## config.mk

```make
export PLATFORM = ihp-sg13g2
export DESIGN_NAME = wb_arbiter_flat
export DESIGN_NICKNAME = d
export VERILOG_FILES = /design/src/rtl/wb_arbiter_pkg.sv /design/src/rtl/wb_arbiter_if.sv /design/src/rtl/wb_arbiter_fifo.sv /design/src/rtl/wb_arbiter.sv /design/src/flat_wrapper.sv
export SDC_FILE = /design/constraint.sdc
export NUM_CORES = 1
export LEC_CHECK = 0
export BUFFER_PORTS_ARGS = -buffer_cell sg13g2_buf_2
export CAP_MARGIN = 30
export CELL_PAD_IN_SITES_DETAIL_PLACEMENT = 0
export CELL_PAD_IN_SITES_GLOBAL_PLACEMENT = 1
export CORE_MARGIN = 20
export CORE_UTILIZATION = 48
export CTS_BUF_LIST = sg13g2_buf_16
export DETAILED_ROUTE_END_ITERATION = 10
export GPL_TIMING_DRIVEN = 0
export PLACE_DENSITY = 0.92
export SYNTH_ARGS = -nofsm -noshare
export SYNTH_HDL_FRONTEND = slang
export SYNTH_HIERARCHICAL = 1
export SYNTH_SLANG_ARGS = --single-unit
```

## constraint.sdc

```tcl
create_clock -name i_clk -period 1.81 [get_ports i_clk]
set_input_delay 0.4525 -clock i_clk [delete_from_list [all_inputs] [get_ports i_clk]]
set_output_delay 0.4525 -clock i_clk [all_outputs]
set_load 0.01 [all_outputs]
```

## src/rtl/wb_arbiter_pkg.sv

```systemverilog
// Shared types for the register-file write-back arbiter.
package wb_arbiter_pkg;
  localparam int REG_ADDR_W = 5;
  localparam int XLEN       = 32;

  typedef struct packed {
    logic [REG_ADDR_W-1:0] rd;
    logic [XLEN-1:0]       data;
  } wb_req_t;
endpackage

```

## src/rtl/wb_arbiter_if.sv

```systemverilog
// Write-back bus: ALU/long-latency producers, issue tap, scoreboard and regfile port.
interface wb_arbiter_if;
  import wb_arbiter_pkg::*;

  logic                  i_alu_valid;
  logic [REG_ADDR_W-1:0] i_alu_rd_addr;
  logic [XLEN-1:0]       i_alu_rd_data;
  logic                  i_lsu_valid;
  logic                  o_lsu_ready;
  logic [REG_ADDR_W-1:0] i_lsu_rd_addr;
  logic [XLEN-1:0]       i_lsu_rd_data;
  logic                  i_issue_valid;
  logic [REG_ADDR_W-1:0] i_issue_rd_addr;
  logic [XLEN-1:0]       o_pending;
  logic                  o_alu_stall;
  logic                  o_drop_err;
  logic [REG_ADDR_W-1:0] o_rd_addr;
  logic [XLEN-1:0]       o_rd_data;
  logic                  o_rd_wren;

  // arbiter side
  modport slave (
    input  i_alu_valid, i_alu_rd_addr, i_alu_rd_data,
    input  i_lsu_valid, i_lsu_rd_addr, i_lsu_rd_data,
    input  i_issue_valid, i_issue_rd_addr,
    output o_lsu_ready, o_pending, o_alu_stall, o_drop_err,
    output o_rd_addr, o_rd_data, o_rd_wren
  );

  // back-end / regfile side
  modport master (
    output i_alu_valid, i_alu_rd_addr, i_alu_rd_data,
    output i_lsu_valid, i_lsu_rd_addr, i_lsu_rd_data,
    output i_issue_valid, i_issue_rd_addr,
    input  o_lsu_ready, o_pending, o_alu_stall, o_drop_err,
    input  o_rd_addr, o_rd_data, o_rd_wren
  );
endinterface

```

## src/rtl/wb_arbiter_fifo.sv

```systemverilog
// wb_fifo: synchronous FIFO of write-back requests; wrap bit separates full from empty.
module wb_fifo
  import wb_arbiter_pkg::*;
#(
  parameter int DEPTH = 4
) (
  input  logic    i_clk,
  input  logic    i_reset_n,
  input  logic    i_push,
  input  wb_req_t i_din,
  input  logic    i_pop,
  output wb_req_t o_dout,
  output logic    o_full,
  output logic    o_empty
);
  localparam int AW = $clog2(DEPTH);

  wb_req_t       mem [DEPTH];
  logic [AW:0]   wr_ptr, rd_ptr;
  logic          do_push, do_pop;

  assign o_empty = (wr_ptr == rd_ptr);
  assign o_full  = (wr_ptr[AW] != rd_ptr[AW]) && (wr_ptr[AW-1:0] == rd_ptr[AW-1:0]);
  // push is judged against full before the pop, so a full FIFO never accepts
  assign do_push = i_push && !o_full;
  assign do_pop  = i_pop && !o_empty;
  assign o_dout  = mem[rd_ptr[AW-1:0]];

  // pointer update; reset discards contents by collapsing the pointers
  always_ff @(posedge i_clk or negedge i_reset_n) begin
    if (!i_reset_n) begin
      wr_ptr <= '0;
      rd_ptr <= '0;
    end else begin
      if (do_push) wr_ptr <= wr_ptr + 1'b1;
      if (do_pop)  rd_ptr <= rd_ptr + 1'b1;
    end
  end

  // storage write; data needs no reset since empty pointers hide it
  always_ff @(posedge i_clk) begin
    if (do_push) mem[wr_ptr[AW-1:0]] <= i_din;
  end
endmodule

```

## src/rtl/wb_arbiter.sv

```systemverilog
// Merges ALU and long-latency results onto the single regfile write port,
// with starvation guard, pending-destination scoreboard and registered output.
module wb_arbiter
  import wb_arbiter_pkg::*;
#(
  parameter int DEPTH        = 4,
  parameter int STARVE_LIMIT = 8
) (
  input  logic         i_clk,
  input  logic         i_reset_n,
  wb_arbiter_if.slave  bus
);
  localparam int CW = $clog2(STARVE_LIMIT + 1);

  wb_req_t         head, push_req, alu_req, win_req, out_q;
  logic            full, empty, push, pop, alu_ok, alu_win, win;
  logic            wren_q, stall_q, stall_d, drop_q;
  logic [CW-1:0]   starve_cnt, starve_nxt;
  logic [XLEN-1:0] pend_q, pend_nxt;

  assign push_req = '{rd: bus.i_lsu_rd_addr, data: bus.i_lsu_rd_data};
  assign alu_req  = '{rd: bus.i_alu_rd_addr, data: bus.i_alu_rd_data};
  // rd=0 results complete the handshake but are never stored
  assign push     = bus.i_lsu_valid && !full && (bus.i_lsu_rd_addr != '0);

  wb_fifo #(.DEPTH(DEPTH)) u_fifo (
    .i_clk     (i_clk),
    .i_reset_n (i_reset_n),
    .i_push    (push),
    .i_din     (push_req),
    .i_pop     (pop),
    .o_dout    (head),
    .o_full    (full),
    .o_empty   (empty)
  );

  // one winner per cycle: ALU unless stalled or writing x0, else FIFO head
  always_comb begin
    alu_ok  = bus.i_alu_valid && (bus.i_alu_rd_addr != '0);
    alu_win = alu_ok && !stall_q;
    pop     = !alu_win && !empty;
    win     = alu_win || pop;
    win_req = alu_win ? alu_req : head;
  end

  // starvation count of ALU wins over a waiting FIFO; stall pulses when it hits the limit
  always_comb begin
    starve_nxt = starve_cnt;
    if (empty || pop)  starve_nxt = '0;
    else if (alu_win)  starve_nxt = starve_cnt + 1'b1;
    stall_d = (starve_nxt == CW'(STARVE_LIMIT)) || (full && bus.i_lsu_valid);
  end

  // scoreboard: clear on FIFO write-back, set on issue; set wins, x0 never pending
  always_comb begin
    pend_nxt = pend_q;
    if (pop) pend_nxt[head.rd] = 1'b0;
    if (bus.i_issue_valid && (bus.i_issue_rd_addr != '0)) pend_nxt[bus.i_issue_rd_addr] = 1'b1;
    pend_nxt[0] = 1'b0;
  end

  // registered write port; address/data hold when idle
  always_ff @(posedge i_clk or negedge i_reset_n) begin
    if (!i_reset_n) begin
      wren_q <= 1'b0;
      out_q  <= '0;
    end else begin
      wren_q <= win;
      if (win) out_q <= win_req;
    end
  end

  // starvation counter and stall register
  always_ff @(posedge i_clk or negedge i_reset_n) begin
    if (!i_reset_n) begin
      starve_cnt <= '0;
      stall_q    <= 1'b0;
    end else begin
      starve_cnt <= starve_nxt;
      stall_q    <= stall_d;
    end
  end

  // pending bits and sticky drop error
  always_ff @(posedge i_clk or negedge i_reset_n) begin
    if (!i_reset_n) begin
      pend_q <= '0;
      drop_q <= 1'b0;
    end else begin
      pend_q <= pend_nxt;
      if (stall_q && bus.i_alu_valid) drop_q <= 1'b1;
    end
  end

  assign bus.o_lsu_ready = !full;
  assign bus.o_pending   = pend_q;
  assign bus.o_alu_stall = stall_q;
  assign bus.o_drop_err  = drop_q;
  assign bus.o_rd_wren   = wren_q;
  assign bus.o_rd_addr   = out_q.rd;
  assign bus.o_rd_data   = out_q.data;
endmodule

```

## src/flat_wrapper.sv

```systemverilog
// flat-port wrapper written by rule: the top's interface ports become plain ports
module wb_arbiter_flat import wb_arbiter_pkg::*;
#(
  parameter int DEPTH        = 4,
  parameter int STARVE_LIMIT = 8
)
  (i_clk, i_reset_n, bus_i_alu_valid, bus_i_alu_rd_addr, bus_i_alu_rd_data, bus_i_lsu_valid, bus_i_lsu_rd_addr, bus_i_lsu_rd_data, bus_i_issue_valid, bus_i_issue_rd_addr, bus_o_lsu_ready, bus_o_pending, bus_o_alu_stall, bus_o_drop_err, bus_o_rd_addr, bus_o_rd_data, bus_o_rd_wren);
  wb_arbiter_if bus_i ();
  input  logic i_clk;
  input  logic i_reset_n;
  input wire logic [$bits(bus_i.i_alu_valid)-1:0] bus_i_alu_valid;
  input wire logic [$bits(bus_i.i_alu_rd_addr)-1:0] bus_i_alu_rd_addr;
  input wire logic [$bits(bus_i.i_alu_rd_data)-1:0] bus_i_alu_rd_data;
  input wire logic [$bits(bus_i.i_lsu_valid)-1:0] bus_i_lsu_valid;
  input wire logic [$bits(bus_i.i_lsu_rd_addr)-1:0] bus_i_lsu_rd_addr;
  input wire logic [$bits(bus_i.i_lsu_rd_data)-1:0] bus_i_lsu_rd_data;
  input wire logic [$bits(bus_i.i_issue_valid)-1:0] bus_i_issue_valid;
  input wire logic [$bits(bus_i.i_issue_rd_addr)-1:0] bus_i_issue_rd_addr;
  output wire logic [$bits(bus_i.o_lsu_ready)-1:0] bus_o_lsu_ready;
  output wire logic [$bits(bus_i.o_pending)-1:0] bus_o_pending;
  output wire logic [$bits(bus_i.o_alu_stall)-1:0] bus_o_alu_stall;
  output wire logic [$bits(bus_i.o_drop_err)-1:0] bus_o_drop_err;
  output wire logic [$bits(bus_i.o_rd_addr)-1:0] bus_o_rd_addr;
  output wire logic [$bits(bus_i.o_rd_data)-1:0] bus_o_rd_data;
  output wire logic [$bits(bus_i.o_rd_wren)-1:0] bus_o_rd_wren;
  assign bus_i.i_alu_valid = bus_i_alu_valid;
  assign bus_i.i_alu_rd_addr = bus_i_alu_rd_addr;
  assign bus_i.i_alu_rd_data = bus_i_alu_rd_data;
  assign bus_i.i_lsu_valid = bus_i_lsu_valid;
  assign bus_i.i_lsu_rd_addr = bus_i_lsu_rd_addr;
  assign bus_i.i_lsu_rd_data = bus_i_lsu_rd_data;
  assign bus_i.i_issue_valid = bus_i_issue_valid;
  assign bus_i.i_issue_rd_addr = bus_i_issue_rd_addr;
  assign bus_o_lsu_ready = bus_i.o_lsu_ready;
  assign bus_o_pending = bus_i.o_pending;
  assign bus_o_alu_stall = bus_i.o_alu_stall;
  assign bus_o_drop_err = bus_i.o_drop_err;
  assign bus_o_rd_addr = bus_i.o_rd_addr;
  assign bus_o_rd_data = bus_i.o_rd_data;
  assign bus_o_rd_wren = bus_i.o_rd_wren;
  wb_arbiter #(.DEPTH(DEPTH), .STARVE_LIMIT(STARVE_LIMIT)) u_core (.i_clk(i_clk), .i_reset_n(i_reset_n), .bus(bus_i));
endmodule
```

### Word level (Yosys, flattened, before mapping)

Memory sizes are Yosys's and may differ from the RTL's.
Index checks and enable logic that the tools add are counted.

| word-level totals | value |
|---|---|
| memory bits (writable) | 148 |
| memory bits (read-only) | 0 |
| logic and storage cells | 58 |
| bits of input ports | 84 |
| bits in registers | 81 |
| memories | 1 |
| bits in latches | 0 |
| output and inout port bits | 73 |

Memory list:

| memory | words | bits a word | rd ports | clocked after Yosys merged registers in | wr ports | line | RTL |
|---|---|---|---|---|---|---|---|
| u_core.u_fifo.mem | 4 | 37 | 1 | 0 | 1 | wb_arbiter_fifo.sv:18 | `wb_req_t mem [DEPTH];` |

| operators by class | value |
|---|---|
| multipliers | 0 |
| reduce and logical (&&, ||, !) cells | 23 |
| shift-type cells | 0 |
| div/mod/pow operators | 0 |
| $lt $le $gt $ge | 4 |
| add/sub/neg operators | 3 |
| bitwise operators | 3 |
| eq/ne operators | 4 |
| muxes and demuxes | 11 |

Operators by type and width:

| cell | number |
|---|---|
| $mux 32 | 2 |
| $mux 37 | 1 |
| $and 32x32->32 | 1 |
| $not 32->32 | 1 |
| $or 32x32->32 | 1 |
| $reduce_bool 5->1 | 3 |
| $logic_and 1x1->1 | 13 |
| $lt 5x6->1 const B | 2 |
| $demux 1 s5 | 2 |
| $ge 5x1->1 const B | 2 |
| $mux 4 | 2 |
| $add 3x1->3 const B | 2 |
| $add 4x1->4 const B | 1 |
| $eq 4x4->1 const B | 1 |
| $logic_not 1->1 | 4 |
| $mux 1 | 4 |
| $eq 3x3->1 | 1 |
| $logic_or 1x1->1 | 3 |
| $eq 2x2->1 | 1 |
| $ne 1x1->1 | 1 |

### Longest topological paths before layout

Gate-level depths: netlist of the first run.
An unclocked memory read counts as a cell.

| logic depth | value |
|---|---|
| depth in word-level cells | 10 |
| mapped depth | 12 |
| depth with buffers taken out | 9 |

### Modules after synthesis

Netlist of the first run, hierarchy kept.

By module, submodules not included:

| module | area an instance (um2) | times used | cells each |
|---|---|---|---|
| wb_fifo | 12396.0 | 1 | 398 |
| wb_arbiter | 6596.3 | 1 | 411 |

### Worst setup path after synthesis of the first run

No wires, ideal clock.

| timing path | value |
|---|---|
| path type | flip-flop to flip-flop |
| start | register u_core.u_fifo.rd_ptr[0] |
| end | register u_core.pend_q[3] (netlist: u_core/bus.o_pending[3]) |
| cell stages (with the launch flop) | 9 |
| data arrival time | 1319 ps |
| path slack | 371 ps |
| cell sequence | dfrbpq_1 -> buf_1 -> buf_2 -> mux4_1 -> buf_1 -> nor2_1 -> nand4_1 -> o21ai_1 -> nand2_1 |

RTL lines:

| item | line | RTL |
|---|---|---|
| from (decl) | wb_arbiter_fifo.sv:19 | `logic [AW:0] wr_ptr, rd_ptr;` |
| from (signal assigned) | wb_arbiter_fifo.sv:36 | `if (do_pop) rd_ptr <= rd_ptr + 1'b1;` |
| to (signal assigned) | wb_arbiter.sv:90 | `pend_q <= pend_nxt;` |
| to (decl) | wb_arbiter.sv:19 | `logic [XLEN-1:0] pend_q, pend_nxt;` |

### Worst setup path after layout of the first run

| timing path | value |
|---|---|
| start | register u_core.u_fifo.wr_ptr[2] |
| end | memory u_core/u_fifo/mem[3][35] (netlist name) |

| between the ends | value |
|---|---|
| cells in the longest elaborated chain, start to end | 8 |

Ends and longest elaborated chain:

| item | line | RTL |
|---|---|---|
| from (decl) | wb_arbiter_fifo.sv:19 |  |
| from (signal assigned) | wb_arbiter_fifo.sv:35 | `if (do_push) wr_ptr <= wr_ptr + 1'b1;` |
| $ne 1x1->1 | wb_arbiter_fifo.sv:23 | `assign o_full = (wr_ptr[AW] != rd_ptr[AW]) && (wr_ptr[AW-1:0] == rd_ptr[AW-1:0]);` |
| $logic_and 1x1->1 | wb_arbiter_fifo.sv:23 |  |
| named net u_core.full | wb_arbiter.sv:16 | `logic full, empty, push, pop, alu_ok, alu_win, win;` |
| $logic_not 1->1 | wb_arbiter.sv:24 | `assign push = bus.i_lsu_valid && !full && (bus.i_lsu_rd_addr != '0);` |
| $logic_and 1x1->1 (2 in series) | wb_arbiter.sv:24 |  |
| named net u_core.push | wb_arbiter.sv:16 |  |
| $logic_and 1x1->1 | wb_arbiter_fifo.sv:25 | `assign do_push = i_push && !o_full;` |
| $mux 1 | wb_arbiter_fifo.sv:42 | `if (do_push) mem[wr_ptr[AW-1:0]] <= i_din;` |
| $mux 1 (implied by the code) | wb_arbiter_fifo.sv:42 |  |
| to (decl) | wb_arbiter_fifo.sv:18 |  |

The timed path passes the listed nets, and every way through them passes these cells.

==> metrics.md, run 1 <==
| Metric | Value |
|---|---|
| Hold Path Origin | u_core/bus.o_drop_err |
| Power per cell area | approximately 970 nW/um^2 |
| Routed Antenna Nets | 0 |
| CTS tree | built |
| ANT cells | 0 |
| # rows | slightly above 50 |
| Setup CP Type | flop to flop |
| Max incr delay on CP | 0.21 ns |
| First-pass GRT wire length | around 58000 um |
| Multi-input gate area | ~7000 um^2 |
| Die area | between 50000 and 60000 um^2 |
| Largest fanout on the critical path | 8 |
| Synth Flop Type | dfrbpq_1 |
| Synthesized area | roughly 19000 um^2 |
| Reg2Reg Depth | 13 |
| GRT Total Usage | under 10% |
| Hold Buf Count CTS | 0 |
| Count of final setup violators | 0 |
| Gate Count Post-Synth | 809 |
| GPL Wtd Cong | between 0.5 and 0.6 |
| Slew headroom | between 80 and 90% |
| Startpoint types | flop |
| Worst Setup SP | u_core/u_fifo/wr_ptr[2] |
| Synth area leaders | dfrbpq_1, mux2_1, mux4_1, o21ai_1, nand2_1 |
| Crit path cell chain | xnor2_1, buf_1, nor2_2, inv_1, and3_2, and2_1, nand2_1, nor2_2, buf_8, buf_8, buf_8, buf_8, mux2_1 |
| Drt first pass iters | 4 |
| CORE AREA | ~38000 um^2 |
| Count leader, synth | dfrbpq_1 |
| Switching Power | around 5.8 mW |
| Largest net degree at the start of global routing | 9 |
| Number of DRC markers in iteration 0 | roughly 220 |
| Reg-to-Reg Start | u_core/u_fifo/wr_ptr[2] |
| Post-synthesis register bit count | between 200 and 250 |
| DR WL Metal4 | around 580 um |
| Max layer used | Metal4 |
| Crit-path leading delay family | buffers and inverters |
| Setup tns final | 0 ns |
| Tap cells | 0 |
| CTS Buf Count | 38 |
| Final Hold Vio Count | 0 |
| Synth area leader | dfrbpq_1 |
| Die Ht | approximately 240 um |
| Share of cells above drive strength 1 | a little over a fifth |
| Yosys top cell area share | between 50 and 60% |
| Worst EP arrival | 1.87 ns |
| Final worst-path cycle share | a little over nine tenths |
| Syn_area_per_cell | between 20 and 25 um^2 |
| Stages on the worst setup path | 13 |
| Outcome | finished clean |
| VDD IR max | 11500 uV |
| CTS clk-pin slew, worst paths | approximately 0.02 ns |
| Metal3 WL post-DR | between 15000 and 20000 um |
| Post-layout instance area | about 24000 um^2 |
| Seq/Total Area, Yosys | ~59% |
| Hold Path Cell Cnt | 1 |
| Overflow after GRT | 0 |
| Placed cells | ~1200 |
| Top post-synthesis cells by count | dfrbpq_1, mux2_1, o21ai_1 |
| Max-fanout violation count | 0 |
| Clock Skews | around 0.0066 ns |
| Non-Filler Instances | around 1200 |
| Wirelength per Cell | approximately 32 um |
| Crit-path most repeated cell | buf_8 |
| HPWL Detailed | between 30000 and 40000 um |
| Sw Share | between 20% and 30% |
| Worst path bufs/invs | 6 |
| Reg area | approximately 11000 um^2 |
| Area Overhead vs Synth | 27.4% |
| Die width | 239 um |
| Synth Warn # | 5 |
| Seq pwr share | a little under half |
| Slowest cell on the critical path | dfrbpq_1 |
| MaxCap Viol Count | 0 |
| CTS max path bufs | 3 |
| Ports | roughly 160 |
| Internal | 17.6 mW |
| Max Transition Viols Final | 0 |
| Leakage | ~1100 nW |
| Via count | ~7200 |
| Yosys cell types | 32 |
| Dpl cell area | ~22000 um^2 |
| H-Tree Depth | 3 |
| CTS sink cnt | 229 |
| Comb power frac | 32.8% |
| Vias in the first global route | 7785 |
| Clk pwr share | 20.7% |
| Initial core utilization | 49.6% |
| Final wirelength | between 30000 and 40000 um |
| Critical path required time | just under 2 ns |
| Min Clock Period, post-route | ~1.7 ns |
| Vias/cell | about 5.9 |
| Clock latency at the later pin of the worst-skew pair | 0.25 ns |
| FILL cells | ~1800 |
| I/O Buffers | ~160 |
| Fmax | approximately 580 MHz |
| Worst-Margin Slew | approximately 0.42 ns |
| Root Buffer | buf_16 |
| Initial antenna violation count | 0 |
| Hold Path Class | flop to flop |
| Wl on Metal2 | a little over 20000 um |
| # DRC | 0 |
| Worst Setup End Kind | flop |
| Nets | roughly 1300 |
==> layout by cell type (no fill, tap or decap), types with 30 or more instances in the layout <==
| master | n |
|---|---|
| mux2_1 | 149 |
| a21oi_1 | 40 |
| o21ai_1 | 69 |
| dfrbpq_1 | 229 |
| mux4_1 | 37 |
| inv_1 | 34 |
| nand2_1 | 59 |
| nor2b_1 | 42 |
| buf_8 | 30 |
| buf_1 | 59 |
| buf_2 | 177 |
| buf_16 | 41 |
| tiehi | 148 |
==> routing by layer <==
metal / vias to the layer above / global-route usage [%]
Metal3: 91 / 15.0
Metal1: 3793 / -
Metal2: 3302 / 21.1
Metal5: - / 0
Metal4: 0 / 0.0227
==> power groups by stage <==
stage,logic [mW],registers [mW],clock network (mW)
after floorplan,5.01,10.8,0
after global placement,6.78,10.9,0
after detailed placement,7.15,11.0,0
after CTS,7.40,10.9,4.87
after global routing,8.29,11.1,5.07
final,7.69,10.9,4.85
==> registers in the layout, summed over array words and instances, names as in the netlist <==
register	count
u_core/bus.o_alu_stall	1
u_core/bus.o_drop_err	1
u_core/bus.o_pending	31
u_core/bus.o_rd_addr	5
u_core/bus.o_rd_data	32
u_core/bus.o_rd_wren	1
u_core/starve_cnt	4
u_core/u_fifo/mem	148
u_core/u_fifo/rd_ptr	3
u_core/u_fifo/wr_ptr	3
==> what timing repair did <==
action | in CTS | in global routing
resized for setup | 49 | 25
pin swaps | 3 | 6
endpoints found under the setup margin | 208 | 135
gates cloned | 0 | 0
setup buffers | 4 | 9
endpoints found under the hold margin | 0 | 0
==> kinds of logic after synthesis <==
kind of cell,synth area share [%]
buffers and inverters,4.17
AO/OA/AOI/OAI,6.74
multiplexers,21.7
XOR/XNOR,0.841
AND/OR/NAND/NOR,7.44
flip-flops,59.1
other,0.0764
==> path summary, 6_finish.rpt <==
path                                       endpoint  slack, ns
max                        u_core/u_fifo/mem[3][35]       0.07
min                           u_core/bus.o_drop_err       0.28
max reg2reg                u_core/u_fifo/mem[3][35]       0.07
min reg2reg                   u_core/bus.o_drop_err       0.28
max in group asynchronous  u_core/bus.o_pending[28]       0.24
min in group asynchronous  u_core/bus.o_rd_data[20]       0.86
==> layout make-up <==
class                      instances  area share (%)
sequential                       229            46.4
tie                              149            4.47
clock inverter                     1          0.0450
multi-input combinational        495            28.9
timing repair buffer             225            9.22
clock buffer                      41            7.69
buffer                            49            2.59
inverter                          34           0.765
==> stage by stage <==
| stage | hold WS, ns | utilization [%] | setup slack [ns] | total power [mW] |
|---|---|---|---|---|
| 2_1_floorplan | 0.264 | - | 0.371 | 15.8 |
| 3_3_place_gp | 0.271 | 56.0 | -0.0916 | 17.7 |
| 3_5_place_dp | 0.275 | 57.1 | -0.544 | 18.1 |
| 4_1_cts | 0.281 | 62.6 | 0.00380 | 23.2 |
| 5_1_grt | 0.290 | 63.2 | -0.0267 | 24.5 |
| 6_report | 0.285 | 63.2 | 0.0722 | 23.5 |
(Power assumes the default switching activity.)
==> run 2, diff against run 1 <==
--- a/config.mk
+++ b/config.mk
@@ -5,12 +5,13 @@
 export SDC_FILE = /design/constraint.sdc
 export NUM_CORES = 1
 export LEC_CHECK = 0
+export ABC_AREA = 1
 export BUFFER_PORTS_ARGS = -buffer_cell sg13g2_buf_2
 export CAP_MARGIN = 30
 export CELL_PAD_IN_SITES_DETAIL_PLACEMENT = 0
 export CELL_PAD_IN_SITES_GLOBAL_PLACEMENT = 1
 export CORE_MARGIN = 20
-export CORE_UTILIZATION = 48
+export CORE_UTILIZATION = 47
 export CTS_BUF_LIST = sg13g2_buf_16
 export DETAILED_ROUTE_END_ITERATION = 10
 export GPL_TIMING_DRIVEN = 0
==> constraint.sdc (replaced) <==
create_clock -name i_clk -period 1.6 [get_ports i_clk]
set_input_delay 0.4 -clock i_clk [delete_from_list [all_inputs] [get_ports i_clk]]
set_output_delay 0.4 -clock i_clk [all_outputs]
set_load 0.01 [all_outputs]
==> run 2 against run 1 <==
The flow now finishes with violations (setup timing). Cell area rose by 20%. Critical path depth fell by 4. Global-route usage rose by 3.3 points. Die area rose by 11%. Count of clock-buffer cells in the layout did not move. Critical path type unchanged.
==> metrics.md, run 2 <==
| Metric | Value |
|---|---|
| Outcome | complete, but fails checks (was finished clean) |
| Failing checks | setup timing |
| Sw Share | 31.7% (was 24.7%) |
| Startpoint types | flop (unchanged) |
| Mux cell area share after synthesis | 0% (was 21.7%) |
| Ports | 157 (unchanged) |
| Critical path required time | 1.73 ns (was 1.94 ns) |
| Min Clock Period, post-route | 1.72 ns (was 1.74 ns) |
| Xor/xnor share of the synthesized area | 0.484% (was 0.841%) |
| Power per cell area | 1050 nW/um^2 (was 969 nW/um^2) |
| # DRC | 0 (unchanged) |
| CTS tree | built (unchanged) |
| Clock Skews | 0.00431 ns (was 0.00656 ns) |
| Clk pwr share | 18.2% (was 20.7%) |
| Switching Power | 9.67 mW (was 5.80 mW) |
| Synth area leader | dfrbpq_1 (unchanged) |
| Worst EP arrival | 1.85 ns (was 1.87 ns) |
| Synth area leaders | dfrbpq_1, nand4_1, o21ai_1, nand2_1, nand2_2 (was dfrbpq_1, mux2_1, mux4_1, o21ai_1, nand2_1) |
| CTS sink cnt | 229 (unchanged) |
| Via count | 11400 (was 7186) |
| Root Buffer | buf_16 (unchanged) |
| Synth Warn # | 5 (unchanged) |
| Busiest grt layer | Metal2 (unchanged) |
| VDD IR max | 13800 uV (was 11500 uV) |
| Hold Buf Count CTS | 0 (unchanged) |
| Syn_area_per_cell | 17.0 um^2 (was 23.5 um^2) |
| Share of cells above drive strength 1 | 35.7% (was 21.9%) |
| Compound-Gate Fraction of Synth Area | 11.3% (was 6.74%) |
| Final WS setup | -0.116 ns (was 0.0722 ns) |
| Metal3 Track Usage GR | 18.1% (was 15.0%) |
| Max reg flops | 148 (unchanged) |
| Largest net degree at the start of global routing | 9 (unchanged) |
| Synthesized area | 21000 um^2 (was 19000 um^2) |
| Top post-synthesis cells by count | dfrbpq_1, nand2_1, o21ai_1 (was dfrbpq_1, mux2_1, o21ai_1) |
| Setup tns final | -4.16 ns (was 0 ns) |
| Final wirelength | 60500 um (was 39300 um) |
| Setup CP Type | flop to flop (unchanged) |
| Drt first pass iters | 5 (was 4) |
| Worst-Margin Slew | 0.297 ns (was 0.424 ns) |
| Worst Setup End Kind | flop (unchanged) |
| Internal | 20.9 mW (was 17.6 mW) |
| RSZ-0062 raised after global routing | yes |
| Metal4 usage | 0.868% (was 0.0227%) |
| HPWL Detailed | 42700 um (was 30600 um) |
| GPL Wtd Cong | 0.507 (was 0.561) |
| Initial antenna violation count | 0 (unchanged) |
| Count of final setup violators | 123 (was 0) |
| Crit path cell chain | buf_1, nand2_1, inv_1, buf_8, buf_1, buf_1, buf_1, nand4_1, nand2_2 (was xnor2_1, buf_1, nor2_2, inv_1, and3_2, and2_1, nand2_1, nor2_2, buf_8, buf_8, buf_8, buf_8, mux2_1) |
| ANT cells | 0 (unchanged) |
| Tot Pwr | 30.5 mW (was 23.5 mW) |
| CTS max path bufs | 3 (unchanged) |
| GRT Total Usage | 12.2% (was 8.89%) |
| Vias in the first global route | 11100 (was 7785) |
| Area Overhead vs Synth | 38.9% (was 27.4%) |
| Slowest cell on the critical path | buf_1 (was dfrbpq_1) |
| CTS Buf Count | 38 (unchanged) |
| Tap cells | 0 (unchanged) |
| Gate Count Post-Synth | 1233 (was 809) |
| FILL cells | 1996 (was 1766) |
| Commonest non-fill, non-tap cell in the layout | nand2_2 (was dfrbpq_1) |
| Count leader, synth | dfrbpq_1 (unchanged) |
| Final worst-path cycle share | 107% (was 96.0%) |
| Post-synthesis register bit count | 229 (unchanged) |
| Most frequent cells in the layout | nand2_2, dfrbpq_1, buf_2, o21ai_1, nand4_1 (was dfrbpq_1, buf_2, mux2_1, tiehi, o21ai_1) |
| Die Ht | 251 um (was 239 um) |
| Slew headroom | 88.1% (was 83.1%) |
| Number of DRC markers in iteration 0 | 719 (was 221) |
| Seq pwr share | 41.2% (was 46.5%) |
| Routed Antenna Nets | 0 (unchanged) |
| Vias/cell | 6.47 (was 5.88) |
| First-pass GRT wire length | 87000 um (was 58300 um) |
| Largest family of logic cells by synthesized area | simple AND/OR/NAND/NOR gates (was multiplexers) |
| Max incr delay on CP | 0.23 ns (was 0.21 ns) |
| Yosys top cell area share | 53.5% (was 59.1%) |
| Clock latency at the later pin of the worst-skew pair | 0.26 ns (was 0.25 ns) |
| Finished Core Util | 66.5% (was 63.2%) |
| Fmax | 583 MHz (was 575 MHz) |
| Hold Slack | 0.279 ns (was 0.285 ns) |
| Crit-path most repeated cell | buf_1 (was buf_8) |
| Seq/Total Area, Yosys | 53.5% (was 59.1%) |
| Overflow after GRT | 0 (unchanged) |
| Leakage | 1190 nW (was 1090 nW) |
| Max-fanout violation count | 0 (unchanged) |
| Simple logic cell fraction of the synthesized area | 25.6% (was 7.44%) |
| CORE AREA | 43800 um^2 (was 38300 um^2) |
| H-Tree Depth | 3 (unchanged) |
| Die area | 63100 um^2 (was 57100 um^2) |
| Final Hold Vio Count | 0 (unchanged) |
| Initial core utilization | 47.9% (was 49.6%) |
| Largest fanout on the critical path | 8 (unchanged) |
| Wirelength per Cell | 34.5 um (was 32.2 um) |
| Yosys cell types | 31 (was 32) |
| GRT Metal2 Usage | 31.5% (was 21.1%) |
| Nets | 1838 (was 1305) |
| MaxCap Viol Count | 0 (unchanged) |
| Synth Flop Type | dfrbpq_1 (unchanged) |
| # rows | 55 (was 51) |
| Hold Path Class | flop to flop (unchanged) |
| Max Transition Viols Final | 0 (unchanged) |
| CTS clk-pin slew, worst paths | 0.03 ns (was 0.02 ns) |
| I/O Buffers | 155 (unchanged) |
| Die width | 251 um (was 239 um) |
| Comb power frac | 40.6% (was 32.8%) |
## run 2: through the flow
step | setup slack, ns | cells | cell area, um^2
final | -0.116 | 1756 | 29100
after global routing | -0.188 | 1756 | 29100
after CTS | -0.236 | 1733 | 28300
after detailed placement | -1.69 | 1650 | 24300
after global placement | -0.486 | 1535 | 23500
after floorplan | 0.00556 | 1380 | 22100
## run 2: timing repair
item                                   CTS  global route
setup endpoints to repair              222           221
setup buffers                           46            36
endpoints found under the hold margin    0             0
gates resized for setup                259           162
pin swaps                               31            33
## run 2: layer usage
metal,vias to the layer above,wire length [um]
Metal5,-,35
Metal4,7,4620
Metal3,627,24900
Metal2,5377,30900
Metal1,5357,-
## run 2: logic make-up (layout without fill, tap and decap cells)
group                  count (synthesis)  in the layout
flip-flops                           229            229
XOR/XNOR                               7              7
AND/OR/NAND/NOR                      584            584
buffers and inverters                164            540
AO/OA/AOI/OAI                        247            247
other                                  2            149
## run 2: worst max-delay path, delay by kind of cell (launching register included)
family	cells	cell delay, ns
buffers and inverters	6	0.97
flip-flops	1	0.19
AND/OR/NAND/NOR	3	0.44
## run 2: layout make-up
class	instances	area (um^2)	share of cell area, %
Clock inverter	1	10.9	0.0374
Timing Repair Buffer	344	4590	15.8
Tie cell	149	1080	3.71
Sequential cell	229	11200	38.5
Buffer	94	1650	5.68
Multi-Input combinational cell	838	8340	28.6
Inverter	60	374	1.28
Clock buffer	41	1860	6.38
## run 2: power by group through the flow
stage,sequential (mW),combinational [mW],clock [mW]
final,12.6,12.4,5.56
after global routing,12.7,13.3,5.75
after CTS,12.5,11.2,5.56
after detailed placement,12.5,9.25,0
after global placement,12.4,8.37,0
after floorplan,12.4,5.48,0
## run 2: final timing paths
check	start	cells past startpoint	to	slack, ns
worst max register to register	u_core/u_fifo/wr_ptr[1]	9	u_core/u_fifo/mem[3][9]	-0.12
worst max-delay path	u_core/u_fifo/wr_ptr[1]	9	u_core/u_fifo/mem[3][9]	-0.12
worst min-delay path	u_core/bus.o_drop_err	1	u_core/bus.o_drop_err	0.28
max in group asynchronous	i_reset_n	5	u_core/bus.o_pending[27]	0.36
min in group asynchronous	i_reset_n	3	u_core/starve_cnt[1]	0.74
worst min register to register	u_core/bus.o_drop_err	1	u_core/bus.o_drop_err	0.28
==> run 3, diff against run 2 <==
==> constraint.sdc (replaced) <==
create_clock -name i_clk -period 1.68 [get_ports i_clk]
set_input_delay 0.42 -clock i_clk [delete_from_list [all_inputs] [get_ports i_clk]]
set_output_delay 0.42 -clock i_clk [all_outputs]
set_load 0.01 [all_outputs]
==> run 3 against run 2 <==
The flow now finishes without violations. Via count fell by 2.3%. Global-route usage down 0.13 points. Routed wire length decreased by 3.7%. Cell area fell by 4.1%. Worst setup slack better by 0.20 ns. Sequential power decreased by 6%. Count of clock-buffer cells in the layout did not move. Critical path type unchanged. Largest power group unchanged. Highest routed layer unchanged.
==> metrics.md, run 3 (synthesized netlist as in run 2, its figures left out) <==
| Metric | Value |
|---|---|
| Outcome | finished clean (was complete, but fails checks) |
| VDD IR max | 27500 uV (was 13800 uV) |
| H-Tree Depth | 3 (unchanged) |
| Max Transition Viols Final | 0 (unchanged) |
| # DRC | 0 (unchanged) |
| Initial core utilization | 47.9% (unchanged) |
| Slew headroom | 87.2% (was 88.1%) |
| Startpoint types | flop (unchanged) |
| Count of final setup violators | 0 (was 123) |
| Worst-Margin Slew | 0.320 ns (was 0.297 ns) |
| Hold Path Class | flop to flop (unchanged) |
| Clk pwr share | 19.0% (was 18.2%) |
| Clock latency at the later pin of the worst-skew pair | 0.26 ns (about the same) |
| Crit-path leading delay family | buffers and inverters (unchanged) |
| Share of cells above drive strength 1 | 30.6% (was 35.7%) |
| Tap cells | 0 (unchanged) |
| Busiest grt layer | Metal2 (unchanged) |
| Final Hold Vio Count | 0 (unchanged) |
| Setup CP Type | flop to flop (unchanged) |
| Crit-path most repeated cell | buf_1 (unchanged) |
| Routed Antenna Nets | 0 (unchanged) |
| Min Clock Period, post-route | 1.60 ns (was 1.72 ns) |
| Via count | 11100 (was 11400) |
| Reg-to-Reg Start | u_core/u_fifo/rd_ptr[2] (was u_core/u_fifo/wr_ptr[1]) |
| Max incr delay on CP | 0.23 ns (about the same) |
| FILL cells | 2159 (was 1996) |
| Drt first pass iters | 5 (unchanged) |
| Critical path required time | 1.81 ns (was 1.73 ns) |
| Reg2Reg Depth | 9 (unchanged) |
| Die Ht | 251 um (unchanged) |
| ANT cells | 0 (unchanged) |
| I/O Buffers | 155 (unchanged) |
| Die width | 251 um (unchanged) |
| Wirelength per Cell | 33.8 um (was 34.5 um) |
| Switching Power | 8.81 mW (was 9.67 mW) |
| # rows | 55 (unchanged) |
| Final wirelength | 58300 um (was 60500 um) |
| Crit path cell chain | xor2_1, nand3_1, buf_8, buf_1, buf_1, buf_4, buf_1, nand4_1, nand2_2 (was buf_1, nand2_1, inv_1, buf_8, buf_1, buf_1, buf_1, nand4_1, nand2_2) |
| Largest fanout on the critical path | 8 (unchanged) |
| Reg2Reg Setup Slack | 0.08 ns (was -0.12 ns) |
| Area Overhead vs Synth | 33.2% (was 38.9%) |
| Nets | 1808 (was 1838) |
| Worst EP arrival | 1.73 ns (was 1.85 ns) |
| Commonest non-fill, non-tap cell in the layout | dfrbpq_1 (was nand2_2) |
| Number of DRC markers in iteration 0 | 798 (was 719) |
| Setup tns final | 0 ns (was -4.16 ns) |
| Clock Skews | 0.00833 ns (was 0.00431 ns) |
| Most frequent cells in the layout | dfrbpq_1, buf_2, o21ai_1, nand2_1, nand2_2 (was nand2_2, dfrbpq_1, buf_2, o21ai_1, nand4_1) |
| Hold Path Cell Cnt | 2 (was 1) |
| Metal3 Track Usage GR | 18.4% (was 18.1%) |
| First-pass GRT wire length | 86000 um (was 87000 um) |
| GRT Total Usage | 12.1% (was 12.2%) |
| Root Buffer | buf_16 (unchanged) |
| GPL Wtd Cong | 0.501 (was 0.507) |
| Worst Setup SP | u_core/u_fifo/rd_ptr[2] (was u_core/u_fifo/wr_ptr[1]) |
| CTS max path bufs | 3 (unchanged) |
| Vias in the first global route | 11100 (about the same) |
| Hold Path Origin | u_core/u_fifo/mem[3][24] (was u_core/bus.o_drop_err) |
| Final worst-path cycle share | 95.2% (was 107%) |
| Comb power frac | 38.3% (was 40.6%) |
| Max reg flops | 148 (unchanged) |
| Internal | 19.1 mW (was 20.9 mW) |
| Sw Share | 31.5% (was 31.7%) |
| Die area | 63100 um^2 (unchanged) |
| Hold Buf Count CTS | 0 (unchanged) |
| Leakage | 1220 nW (was 1190 nW) |
| Initial antenna violation count | 0 (unchanged) |
| Fmax | 625 MHz (was 583 MHz) |
| Dpl cell area | 24300 um^2 (about the same) |
| Ports | 157 (unchanged) |
| Overflow after GRT | 0 (unchanged) |
| Post-layout instance area | 27900 um^2 (was 29100 um^2) |
| R2R Path End | u_core/u_fifo/mem[2][22] (was u_core/u_fifo/mem[3][9]) |
| CTS tree | built (unchanged) |
| Worst path bufs/invs | 5 (was 6) |
| Hold EP | u_core/u_fifo/mem[3][24] (was u_core/bus.o_drop_err) |
| Power per cell area | 999 nW/um^2 (was 1050 nW/um^2) |
| CTS sink cnt | 229 (unchanged) |
| Slowest cell on the critical path | buf_1 (unchanged) |
| CTS clk-pin slew, worst paths | 0.03 ns (about the same) |
| CTS Buf Count | 38 (unchanged) |
| Max-fanout violation count | 0 (unchanged) |
| Worst Setup End Kind | flop (unchanged) |
| Metal4 usage | 1.15% (was 0.868%) |
| HPWL Detailed | 43000 um (was 42700 um) |
| Vias/cell | 6.44 (was 6.47) |
| CORE AREA | 43800 um^2 (unchanged) |
| GRT Metal2 Usage | 30.1% (was 31.5%) |
| Seq pwr share | 42.7% (was 41.2%) |
| MaxCap Viol Count | 0 (unchanged) |
| Largest net degree at the start of global routing | 9 (unchanged) |
[run 3: power by group through the flow]
stage | Clock (mW) | Sequential, mW | Combinational (mW)
after floorplan | 0 | 11.8 | 5.21
after global placement | 0 | 11.8 | 7.97
after detailed placement | 0 | 11.9 | 8.81
after CTS | 5.30 | 11.9 | 10.5
after global routing | 5.50 | 12.1 | 11.5
final | 5.31 | 11.9 | 10.7
[run 3: how the worst max path moves through the flow]
| stage | to | cells after the start | slack, ns |
|---|---|---|---|
| after floorplan | u_core/u_fifo/mem[0][10] | 15 | 0.05 |
| after global placement | u_core/u_fifo/mem[2][30] | 15 | -0.39 |
| after detailed placement | u_core/u_fifo/mem[1][23] | 22 | -1.60 |
| after CTS | u_core/u_fifo/mem[1][9] | 21 | -0.13 |
| after global routing | u_core/bus.o_pending[7] | 12 | -0.02 |
| final | u_core/u_fifo/mem[2][22] | 9 | 0.08 |
[run 3: routing by layer]
metal | share of wire [%] | routed length (um)
Metal5 | 0.15 | 88
Metal4 | 7.3 | 4240
Metal3 | 43 | 24800
Metal2 | 50 | 29200
[run 3: tightest hold or removal path, stage by stage (launching register included)]
cell,delay (ns)
dfrbpq_1,0.18
nand2_2,0.04
nand2_1,0.03
[run 3: area by class of cell]
type | count | area, um^2 | share of cell area (%)
plain buffers | 96 | 1650 | 5.92
clock buffers | 41 | 1860 | 6.66
clock inverters | 1 | 10.9 | 0.0390
inverters | 60 | 357 | 1.28
multi-input cells | 838 | 8050 | 28.8
flip-flops and latches | 229 | 11200 | 40.2
tie cells | 149 | 1080 | 3.87
repair buffers | 312 | 3710 | 13.3
[run 3: metrics by stage]
stage	utilization [%]	cells	hold WS (ns)	power [mW]	setup WS [ns]
after floorplan	-	1380	0.259	17.1	0.0468
after detailed placement	55.4	1649	0.279	20.7	-1.60
after CTS	64.0	1728	0.283	27.7	-0.126
final	63.8	1726	0.285	27.9	0.0811
after global routing	63.8	1726	0.295	29.1	-0.0162
after global placement	53.5	1535	0.268	19.8	-0.387
[run 3: what timing repair did]
item | in CTS | in global routing
setup endpoints to repair | 216 | 221
pin swaps | 19 | 9
resized for setup | 224 | 57
setup buffers | 91 | 9
